`src/rtl/alu_pkg.sv`:
```
// alu_pkg: opcodes, controller states and instruction field offsets shared by the ALU controller
package alu_pkg;
  typedef enum logic [2:0] {
    OP_ADD  = 3'b000,
    OP_SUB  = 3'b001,
    OP_MUL  = 3'b010,
    OP_DIV  = 3'b011,
    OP_ANDI = 3'b100,
    OP_ORI  = 3'b101,
    OP_MOV  = 3'b110,
    OP_ILL  = 3'b111
  } op_t;
  typedef enum logic [1:0] {S_IDLE, S_EXEC, S_WR2} state_t;
  localparam int OP_LSB  = 13;
  localparam int SWP_BIT = 12;
  localparam int RD_LSB  = 8;
  localparam int RS_LSB  = 4;
  localparam int RT_LSB  = 0;
endpackage

```
`src/rtl/alu_ctrl_dec.sv`:
```
// alu_ctrl_dec: splits a latched instruction into opcode, register fields and control flags
module alu_ctrl_dec
  import alu_pkg::*;
(
  input  logic [15:0] instr,
  output op_t         op,
  output logic [3:0]  rd,
  output logic [3:0]  rs,
  output logic [3:0]  rt,
  output logic [7:0]  imm8,
  output logic        is_swp,
  output logic        uses_imm,
  output logic        two_write,
  output logic        is_illegal
);
  assign op         = op_t'(instr[OP_LSB +: 3]);
  assign rd         = instr[RD_LSB +: 4];
  assign rs         = instr[RS_LSB +: 4];
  assign rt         = instr[RT_LSB +: 4];
  assign imm8       = instr[7:0];
  assign is_swp     = op == OP_MOV && instr[SWP_BIT];
  assign uses_imm   = op == OP_ANDI || op == OP_ORI;
  assign two_write  = op == OP_MUL || op == OP_DIV || is_swp;
  assign is_illegal = op == OP_ILL;
endmodule

```
`src/rtl/alu_ctrl.sv`:
```
// alu_ctrl: accepts instructions, drives the ALU from the register file and writes results back
module alu_ctrl
  import alu_pkg::*;
#(
  parameter int WIDTH  = 16,
  parameter int NREG   = 16,
  parameter int HI_REG = 15,
  localparam int AW    = $clog2(NREG)
) (
  input  logic             clk,
  input  logic             rst_n,
  input  logic             instr_valid,
  output logic             instr_ready,
  input  logic [15:0]      instr,
  output logic [AW-1:0]    rf_ra,
  output logic [AW-1:0]    rf_rb,
  input  logic [WIDTH-1:0] rf_da,
  input  logic [WIDTH-1:0] rf_db,
  output logic             rf_we,
  output logic [AW-1:0]    rf_wa,
  output logic [WIDTH-1:0] rf_wd,
  output logic [WIDTH-1:0] alu_a,
  output logic [WIDTH-1:0] alu_b,
  output logic [2:0]       alu_op,
  input  logic [WIDTH-1:0] alu_out,
  input  logic [WIDTH-1:0] alu_r15,
  input  logic             alu_of,
  output logic             done,
  output logic             err,
  output logic             ovf
);
  state_t           state_q, state_d;
  logic [15:0]      ir_q;
  logic [WIDTH-1:0] cap_q;
  logic             ovf_q;
  logic             bad;
  op_t              op;
  logic [3:0]       rd, rs, rt;
  logic [7:0]       imm8;
  logic             is_swp, uses_imm, two_write, is_illegal;

  alu_ctrl_dec u_dec (
    .instr      (ir_q),
    .op         (op),
    .rd         (rd),
    .rs         (rs),
    .rt         (rt),
    .imm8       (imm8),
    .is_swp     (is_swp),
    .uses_imm   (uses_imm),
    .two_write  (two_write),
    .is_illegal (is_illegal)
  );

  assign instr_ready = rst_n && state_q == S_IDLE;
  assign ovf         = ovf_q;

  // next state, ALU operand routing and write-port mux
  always_comb begin
    state_d = state_q;
    rf_ra   = '0;
    rf_rb   = '0;
    alu_op  = '0;
    alu_a   = '0;
    alu_b   = '0;
    rf_we   = 1'b0;
    rf_wa   = '0;
    rf_wd   = '0;
    done    = 1'b0;
    err     = 1'b0;
    bad     = 1'b0;
    if (state_q == S_IDLE) begin
      state_d = instr_valid ? S_EXEC : S_IDLE;
    end else if (state_q == S_EXEC) begin
      rf_ra   = AW'((uses_imm || is_swp) ? rd : rs);
      rf_rb   = AW'(rt);
      alu_op  = op;
      alu_a   = rf_da;
      alu_b   = uses_imm ? WIDTH'(imm8) : rf_db;
      bad     = is_illegal || (op == OP_DIV && rf_db == '0);
      rf_we   = !bad;
      rf_wa   = AW'(rd);
      rf_wd   = alu_out;
      err     = bad;
      done    = !bad && !two_write;
      state_d = (!bad && two_write) ? S_WR2 : S_IDLE;
    end else begin
      rf_we   = 1'b1;
      rf_wa   = is_swp ? AW'(rt) : AW'(HI_REG);
      rf_wd   = cap_q;
      done    = 1'b1;
      state_d = S_IDLE;
    end
  end

  // state, latched instruction, second-write value and sticky add carry
  always_ff @(posedge clk or negedge rst_n) begin
    if (!rst_n) begin
      state_q <= S_IDLE;
      ir_q    <= '0;
      cap_q   <= '0;
      ovf_q   <= 1'b0;
    end else begin
      state_q <= state_d;
      if (state_q == S_IDLE && instr_valid) ir_q <= instr;
      if (state_q == S_EXEC) cap_q <= is_swp ? rf_da : alu_r15;
      if (state_q == S_EXEC && op == OP_ADD) ovf_q <= alu_of;
      else if (done) ovf_q <= 1'b0;
    end
  end
endmodule

```
`config.mk`:
```
export PLATFORM = asap7
export DESIGN_NAME = alu_ctrl
export DESIGN_NICKNAME = d
export VERILOG_FILES = /design/src/rtl/alu_pkg.sv /design/src/rtl/alu_ctrl_dec.sv /design/src/rtl/alu_ctrl.sv
export SDC_FILE = /design/constraint.sdc
export NUM_CORES = 1
export LEC_CHECK = 0
export BUFFER_PORTS_ARGS = -buffer_cell BUFx4_ASAP7_75t_R
export CAP_MARGIN = 20
export CORE_UTILIZATION = 41
export CORNER = WC
export CTS_BUF_LIST = BUFx4_ASAP7_75t_R
export DETAILED_ROUTE_END_ITERATION = 10
export PLACE_DENSITY = 0.73
export SETUP_SLACK_MARGIN = 50.0
export SYNTH_ARGS = -nofsm -noshare
export SYNTH_HDL_FRONTEND = slang
export SYNTH_SLANG_ARGS = --single-unit
```
`constraint.sdc`:
```
# times in ps, capacitances in fF
create_clock -name clk -period 440 [get_ports clk]
set_input_delay 44 -clock clk [delete_from_list [all_inputs] [get_ports clk]]
set_output_delay 44 -clock clk [all_outputs]
set_load 10 [all_outputs]
```
==> results of run 1 <==
worst reg2reg max path, stage delays in order, from the launching register on:
cell,delay (ps)
DFFASRHQNx1,110
BUFx3,45
INVx2,15
BUFx3,26
BUFx6f,29
BUFx6f,26
BUFx6f,23
BUFx12f,26
AND5x2,62
AOI211x1,22
AOI21x1,29
layout make-up:
cell class / instances / area share [%]
timing repair buffer: 227 / 39.6
multi-input combinational: 211 / 35.8
sequential: 35 / 17.5
tap: 70 / 2.69
tie: 35 / 2.02
inverter: 24 / 1.52
clock buffer: 5 / 0.673
clock inverter: 3 / 0.250
power by group:
part | switching [mW] | internal (mW) | total (mW)
combinational | 0.219 | 0.187 | 0.408
clock | 0.0258 | 0.0177 | 0.0436
sequential | 0.0232 | 0.100 | 0.123
total | 0.268 | 0.305 | 0.574
through the flow:
| stage | power (mW) | setup TNS [ps] | utilization [%] |
|---|---|---|---|
| 3_3_place_gp | 0.407 | 0 | 62.4 |
| 5_1_grt | 0.587 | -631 | 83.0 |
| 6_report | 0.574 | -313 | 83.0 |
| 3_5_place_dp | 0.410 | 0 | 62.4 |
| 2_1_floorplan | 0.338 | 0 | - |
| 4_1_cts | 0.506 | -112 | 71.3 |
flip-flops by register name (all words and copies together), names as in the netlist:
| register | cells |
|---|---|
| state_q | 2 |
| ovf | 1 |
| cap_q | 16 |
| ir_q | 16 |
repair_timing:
action,CTS,global route
hold buffers,1,10
resized for setup,200,111
setup endpoints to repair,83,83
setup buffers,16,17
pin swaps,5,32
hold endpoints to repair,35,10
cloned,4,9
routing by layer:
metal	track usage (%)	up-vias	wire length, µm
M1	-	1520	-
M2	22.2	2317	496
M3	21.4	411	787
M4	3.79	98	188
M5	3.38	0	97
M6	0	0	0
M7	0	-	0
placed cells by master, fill, tap and decap left out, types with 2 or more instances in the layout:
cell type    synthesis  routed
OR4x1                5       4
BUFx12f              0      26
BUFx6f               1      75
NAND2x1              7       4
TIEHIx1              1      35
INVx1               23      19
INVx2                1       6
AND5x2               0      16
AND3x1              49      22
AND3x2               0      14
AND2x4               0       4
AO21x1              38      28
AND2x2              10       5
AOI21x1             16      16
BUFx10               0       2
OA211x2              2       2
NAND2x2              0       3
OR3x1                5       5
BUFx2               30      24
AO21x2               0      10
NOR2x1              28      23
BUFx3                3      11
BUFx4                0      89
OA21x2               9       9
AOI211x1            21      21
NOR2x2               0       5
BUFx4f               0       4
AND3x4               0      13
DFFASRHQNx1         35      35
worst min path at each step:
stage / cells past startpoint / endpoint / slack, ps / startpoint
after floorplan: 0 / cap_q[0]$_DFFE_PN0P_ / 16 / rst_n
after global placement: 1 / cap_q[10]$_DFFE_PN0P_ / 76 / rst_n
after detailed placement: 1 / cap_q[12]$_DFFE_PN0P_ / 77 / rst_n
after CTS: 2 / ir_q[11]$_DFFE_PN0P_ / 1 / instr[11]
after global routing: 2 / ir_q[12]$_DFFE_PN0P_ / -0.7 / instr[12]
final: 2 / ir_q[12]$_DFFE_PN0P_ / 0.9 / instr[12]
kinds of logic after synthesis:
kind of cell    after synthesis  share of synthesized area, %
compound gates               87                          26.4
other cells                   1                         0.113
buf+inv                      58                          9.48
simple gates                124                          29.7
flops                        35                          34.4
==> impl_metrics.json, run 1 <==
{
  "status": "complete, but fails checks",
  "violations": "setup timing",
  "dpl.cell_count": 545,
  "rsz0062_at_grt": "true",
  "finClkSkew_ps": 4.94,
  "ir_drop_mv": 3.52,
  "final_cells": 610,
  "path_buf_inv": 4,
  "vias": 4346,
  "n_fill_cell": 322,
  "finalCriticalPeriod_ps": 470,
  "path_clk_slew_ps": 34,
  "num_rows": 35,
  "yosys_warnings": 1,
  "boundaryPins": 152,
  "crit_type": "reg2out",
  "dpl_cell_area_um2": 57.0,
  "path_cells": "BUFx3, BUFx6f, OR4x1, OA211x2, INVx2, BUFx6f",
  "htree_levels": 2,
  "grt.total_usage_pct": 10.4,
  "yosysUniqueCellTypes": 23,
  "max_freq_mhz": 2130,
  "drt-initial-drc-count": 64,
  "crit_family": "buffers and inverters",
  "yosysTopAreaCell": "DFFASRHQNx1",
  "p_leak_nw": 1190,
  "whs_ps": 0.878,
  "setup_viol_count_final": 21,
  "core_area_um2": 91.3,
  "gp_congestion": 0.545,
  "dieArea_um2": 137,
  "crit_path_max_fanout": 3,
  "drive_above_1_share_pct": 60.4,
  "r2r_start": "ir_q[14]$_DFFE_PN0P_",
  "worst_slack_ps": -29.5,
  "grt_max_degree": 37,
  "r2r_cells": 10,
  "final_design_area_no_fill_um2": 75.8,
  "cpPeakStageDelay_ps": 109,
  "maxCapViolCount": 0,
  "path_depth": 6,
  "crit_top_cell": "BUFx6f",
  "wire_per_inst_um": 2.57,
  "grt_pass1_wl_mm": 1.84,
  "via_per_inst": 7.12,
  "area_growth_pct": 96.4,
  "drt-total-wl_mm": 1.57,
  "holdCritPathClass": "in2reg",
  "synthTopCellsByCount": "AND3x1, AO21x1, DFFASRHQNx1",
  "critPathRequiredTime_ps": 396,
  "place_ws_ps": 11.7,
  "hold_viol": 0,
  "multiInputGateArea_um2": 27.1,
  "final.period_utilization_pct": 107,
  "cts_buffers": 5,
  "async_flop_share_pct": 100,
  "synth_top_area_share_pct": 34.4,
  "cts_tree": "built",
  "synth_area_leaders": "DFFASRHQNx1, AND3x1, AOI211x1, AO21x1, NOR2x1",
  "register_area_um2": 13.3,
  "grt_pass1_vias": 3651,
  "diodes": 0,
  "slew_headroom_pct": 53.0,
  "synthFlopType": "DFFASRHQNx1",
  "synth_most_common_cell": "AND3x1",
  "ys_seq_area_share_pct": 34.4,
  "cellPowerDensity_nw_per_um2": 7570,
  "root_buffer": "BUFx4",
  "crit_arrival_ps": 426,
  "ys_ff_latch": 35,
  "synth_area_um2": 38.6,
  "cp-startpoint": "ir_q[15]$_DFFE_PN0P_",
  "worst_setup_path_end_kind": "output pin",
  "die_h_um": 11.7,
  "antenna_left": 0,
  "cts.sinks": 35,
  "die_w_um": 11.7,
  "cp-endpoint": "done",
  "clk_latency_ps": 81,
  "layout.nets": 623,
  "maxSlewViolCount": 0,
  "drt_pre_antenna_iters": 3,
  "start_util_pct": 42.3,
  "rr_endpoint": "cap_q[15]$_DFFE_PN0P_",
  "dp_hpwl_um": 879,
  "synth_cells": 305,
  "syn_area_per_cell_um2": 0.127,
  "drc_errors": 0,
  "gr-total-overflow": 0,
  "tightestPinTransition_ps": 150,
  "cts_buffer_depth": 2,
  "start_kind": "flop",
  "crit_path_top_delay_cell": "DFFASRHQNx1",
  "numPortBuffers": 151,
  "rrSetupSlack_ps": -3
}
Note: power is estimated with default switching activity, not from simulation.
==> inputs of run 2 (changes only) <==
CTS_BUF_LIST = BUFx8_ASAP7_75t_R   (was BUFx4_ASAP7_75t_R)
==> run 2 against run 1 <==
Critical endpoint is now rf_ra[3]. Sequential power about the same. Count of clock-buffer cells in the layout rose by 1. First-iteration DRC count grew 100%. Sequential cell count stayed put. The run ends with hold timing, setup timing unresolved. Utilization shrank 8.3 points. Cell count decreased by 4.4%. Total power fell by 4.6%.
==> impl_metrics.json, run 2 (synthesis results as in run 1) <==
{
  "status": "complete, but fails checks",
  "grt.total_usage_pct": 10.5,
  "drt-total-wl_mm": 1.25,
  "layout.nets": 596,
  "root_buffer": "BUFx8",
  "p_leak_nw": 1040,
  "worst_slack_ps": -7.05,
  "diodes": 0,
  "drt_pre_antenna_iters": 4,
  "whs_ps": -1.69,
  "boundaryPins": 152,
  "gr-total-overflow": 0,
  "num_rows": 35,
  "cts_buffers": 5,
  "place_ws_ps": 11.7,
  "final.period_utilization_pct": 102,
  "holdCritPathClass": "in2async",
  "final_design_area_no_fill_um2": 68.3,
  "gp_congestion": 0.545,
  "finalCriticalPeriod_ps": 447,
  "worst_setup_path_end_kind": "output pin",
  "clk_latency_ps": 68,
  "wl_m2_um": 400,
  "rsz0062_at_grt": "true",
  "dpl_cell_area_um2": 57.0,
  "cts_buffer_depth": 2,
  "grt_max_degree": 37,
  "maxCapViolCount": 0,
  "swShare_pct": 45.2,
  "area_growth_pct": 76.8,
  "via_per_inst": 6.78,
  "hold_viol": 3,
  "start_kind": "flop",
  "setup_viol_count_final": 4,
  "dieArea_um2": 137,
  "htree_levels": 2,
  "utilization_pct": 74.7,
  "maxSlewViolCount": 0,
  "crit_arrival_ps": 403,
  "ir_drop_mv": 3.57,
  "p_comb_share_pct": 66.0,
  "numPortBuffers": 151,
  "final_common_cell": "BUFx4",
  "wire_per_inst_um": 2.15,
  "violations": "hold timing, setup timing",
  "critPathRequiredTime_ps": 396,
  "die_w_um": 11.7,
  "crit_path_max_fanout": 6,
  "max_freq_mhz": 2240,
  "crit_type": "reg2out",
  "m4WireLength_um": 160,
  "intPower_mw": 0.299,
  "antenna_left": 0,
  "path_clk_slew_ps": 23,
  "vias": 3953,
  "p_clk_share_pct": 11.6,
  "die_h_um": 11.7,
  "core_area_um2": 91.3,
  "cts.sinks": 35,
  "cts_hold_buf": 0,
  "tightestPinTransition_ps": 141,
  "pwr-share-seq_pct": 22.4,
  "grt_pass1_vias": 3649,
  "final_cell_mix": "BUFx4, BUFx6f, DFFASRHQNx1, TIEHIx1, AO21x1",
  "grt_pass1_wl_mm": 1.84,
  "reg.largest.list": "cap_q x16, ir_q x16, state_q x2",
  "cts_tree": "built",
  "dp_hpwl_um": 879,
  "cellPowerDensity_nw_per_um2": 8030,
  "drive_above_1_share_pct": 55.0,
  "finClkSkew_ps": 3.71,
  "p_sw_mw": 0.247,
  "start_util_pct": 42.3,
  "m3_length_um": 610,
  "drc_errors": 0,
  "drt-initial-drc-count": 128,
  "slew_headroom_pct": 56.0
}
-- run 2: worst max-delay path, cell delays in order (launching register included) --
cell         delay, ps
DFFASRHQNx1         94
INVx1               26
OR4x2               90
NAND2x2             35
AOI211x1            40
BUFx6f              46
-- run 2: worst paths after layout --
| check | start | end | slack (ps) | depth (start not counted) |
|---|---|---|---|---|
| min reg2reg | cap_q[0]$_DFFE_PN0P_ | cap_q[0]$_DFFE_PN0P_ | 83 | 1 |
| max in group asynchronous | rst_n | ir_q[10]$_DFFE_PN0P_ | 402 | 1 |
| min | rst_n | cap_q[14]$_DFFE_PN0P_ | -2 | 1 |
| max | ir_q[13]$_DFFE_PN0P_ | rf_ra[3] | -7 | 5 |
| min in group clk | instr[8] | ir_q[8]$_DFFE_PN0P_ | 18 | 2 |
| max reg2reg | ir_q[13]$_DFFE_PN0P_ | cap_q[10]$_DFFE_PN0P_ | 47 | 5 |
-- run 2: final cells by class --
type                    count  area (µm²)
well taps                  70        2.04
inverters                  24        1.14
fillers                   404        23.1
repair buffers            200        25.3
multi-input cells         211        23.8
tie cells                  35        1.53
flip-flops and latches     35        13.3
clock buffers               6        1.05
clock inverters             2       0.131
-- run 2: timing repair --
item | in CTS | in global routing
setup buffers | 15 | 6
setup endpoints to repair | 82 | 83
endpoints found under the hold margin | 0 | 0
cloned | 4 | 5
resized for setup | 167 | 71
pin swaps | 3 | 14
-- run 2: through the flow --
| stage | hold WS (ps) | setup TNS (ps) | instances | power [mW] |
|---|---|---|---|---|
| floorplan | 15.8 | 0 | 339 | 0.338 |
| global placement | 76.2 | 0 | 545 | 0.407 |
| detailed placement | 77.0 | 0 | 545 | 0.410 |
| CTS | 1.35 | -45.9 | 572 | 0.517 |
| global route | 0.180 | -98.1 | 583 | 0.563 |
| finish | -1.69 | -19.8 | 583 | 0.548 |
-- run 2: routing by layer --
layer | global-route usage, % | part of all wire (%)
M3 | 20.9 | 49
M4 | 4.06 | 13
M7 | 0 | 0
M5 | 3.71 | 6.5
M6 | 0 | 0
M2 | 22.6 | 32
-- run 2: power by group through the flow --
stage,Combinational [mW],Clock [mW],Sequential (mW)
finish,0.362,0.0637,0.123
global route,0.372,0.0666,0.125
CTS,0.331,0.0636,0.122
detailed placement,0.285,0,0.124
global placement,0.283,0,0.124
floorplan,0.218,0,0.120
==> inputs of run 3 (changes only) <==
SKIP_CTS_REPAIR_TIMING = 1   (was unset)
clock period = 550 ps   (was 440 ps; I/O delays follow)
==> run 3 against run 2 <==
The flow now finishes without violations. Clock power is 16% lower. Sequential share of layout area grew 3.4 points. Design area fell by 15%. Clock skew shrank 1.0 ps. Global-route usage fell by 0.87 points. Worst hold slack improved by 11 ps. Register-to-register slack gained 72 ps.
==> impl_metrics.json, run 3 (synthesis results as in run 1) <==
{
  "status": "complete, no violations",
  "drive_above_1_share_pct": 42.3,
  "ir_drop_mv": 2.17,
  "core_area_um2": 91.3,
  "holdCritPathClass": "in2async",
  "cts_tree": "built",
  "grt_max_degree": 37,
  "antenna_left": 0,
  "path_clk_slew_ps": 21,
  "crit_arrival_ps": 448,
  "final_common_cell": "BUFx4",
  "drt_pre_antenna_iters": 4,
  "final.period_utilization_pct": 91.4,
  "start_kind": "flop",
  "maxCapViolCount": 0,
  "max_freq_mhz": 1990,
  "crit_type": "reg2out",
  "die_w_um": 11.7,
  "numPortBuffers": 151,
  "gr-total-overflow": 0,
  "cellPowerDensity_nw_per_um2": 6540,
  "drt-initial-drc-count": 97,
  "final_design_area_no_fill_um2": 58.1,
  "cts_buffer_depth": 2,
  "cts.sinks": 35,
  "via_per_inst": 6.74,
  "drc_errors": 0,
  "p_leak_nw": 735,
  "layout.nets": 565,
  "crit_path_top_delay_cell": "DFFASRHQNx1",
  "maxSlewViolCount": 0,
  "diodes": 0,
  "die_h_um": 11.7,
  "cpPeakStageDelay_ps": 117,
  "clk_latency_ps": 66,
  "fin_setup_tns_ps": 0,
  "place_ws_ps": 78.7,
  "gp_congestion": 0.551,
  "htree_levels": 2,
  "r2r_start": "ir_q[15]$_DFFE_PN0P_",
  "reg.largest.list": "cap_q x16, ir_q x16, state_q x2",
  "hold_viol": 0,
  "grt_pass1_wl_mm": 1.70,
  "setup_viol_count_final": 0,
  "tightestPinTransition_ps": 145,
  "slew_headroom_pct": 54.6,
  "finalCriticalPeriod_ps": 503,
  "rrSetupSlack_ps": 119,
  "crit_path_max_fanout": 6,
  "finalPower_mw": 0.380,
  "rr_endpoint": "cap_q[13]$_DFFE_PN0P_",
  "utilization_pct": 63.6,
  "dieArea_um2": 137,
  "grt_pass1_vias": 3357,
  "worst_setup_path_end_kind": "output pin",
  "cts_buffers": 5,
  "r2r_cells": 5,
  "start_util_pct": 42.3,
  "area_growth_pct": 50.4,
  "boundaryPins": 152,
  "dpl_cell_area_um2": 56.0,
  "final_cell_mix": "BUFx4, AND3x1, AO21x1",
  "finClkSkew_ps": 2.68,
  "drt-total-wl_mm": 1.10,
  "wire_per_inst_um": 2.00,
  "rsz0062_at_grt": "true",
  "grt.total_usage_pct": 9.60,
  "path_cells": "BUFx3, OR4x1, NAND2x2, AOI211x1, BUFx6f",
  "root_buffer": "BUFx8",
  "worst_slack_ps": 47.5,
  "cp-startpoint": "ir_q[15]$_DFFE_PN0P_",
  "num_rows": 35,
  "critPathRequiredTime_ps": 495,
  "vias": 3720,
  "dp_hpwl_um": 870
}
run 3: cell count changes in the layout (fill, tap and decap cells not counted), moves of 11 or more:
cell and delta:
BUFx6f -68, BUFx12f -11, AND3x2 -17, BUFx4 +62, AND3x1 +27
run 3: report_power, final:
| part | total [mW] | switching [mW] | internal [mW] |
|---|---|---|---|
| registers | 0.0990 | 0.0186 | 0.0803 |
| logic | 0.227 | 0.142 | 0.0851 |
| clock network | 0.0535 | 0.0196 | 0.0339 |
| total | 0.380 | 0.180 | 0.199 |
run 3: per-stage QoR:
stage | hold WS [ps] | instances
2_1_floorplan | 26.8 | 339
3_3_place_gp | 83.9 | 540
3_5_place_dp | 84.4 | 540
4_1_cts | 13.9 | 548
5_1_grt | 11.8 | 552
6_report | 9.03 | 552
run 3: worst max path at each step:
stage	to	cells after the start
finish	rf_ra[1]	5
global route	rf_ra[1]	5
CTS	rf_ra[1]	6
detailed placement	rf_ra[1]	6
global placement	rf_ra[3]	6
floorplan	rf_ra[0]	4
run 3: critical path: cells and delay by family (launching register included):
| family | cells | cell delay (ps) |
|---|---|---|
| AND/OR/NAND/NOR | 2 | 128 |
| buffers and inverters | 2 | 93 |
| AO/OA/AOI/OAI | 1 | 40 |
| flip-flops | 1 | 117 |
run 3: area by class of cell:
| type | count | area [µm²] |
|---|---|---|
| well taps | 70 | 2.04 |
| clock inverters | 1 | 0.0437 |
| multi-input cells | 211 | 21.7 |
| flip-flops and latches | 35 | 13.3 |
| clock buffers | 7 | 1.22 |
| tie cells | 35 | 1.53 |
| repair buffers | 169 | 17.1 |
| fillers | 532 | 33.3 |
| inverters | 24 | 1.12 |
run 3: routing by layer:
layer,routed length (µm),GRT usage [%]
M2,391,21.7
M3,504,18.5
M4,124,3.12
M5,84,3.90
M6,0,0
M7,0,0
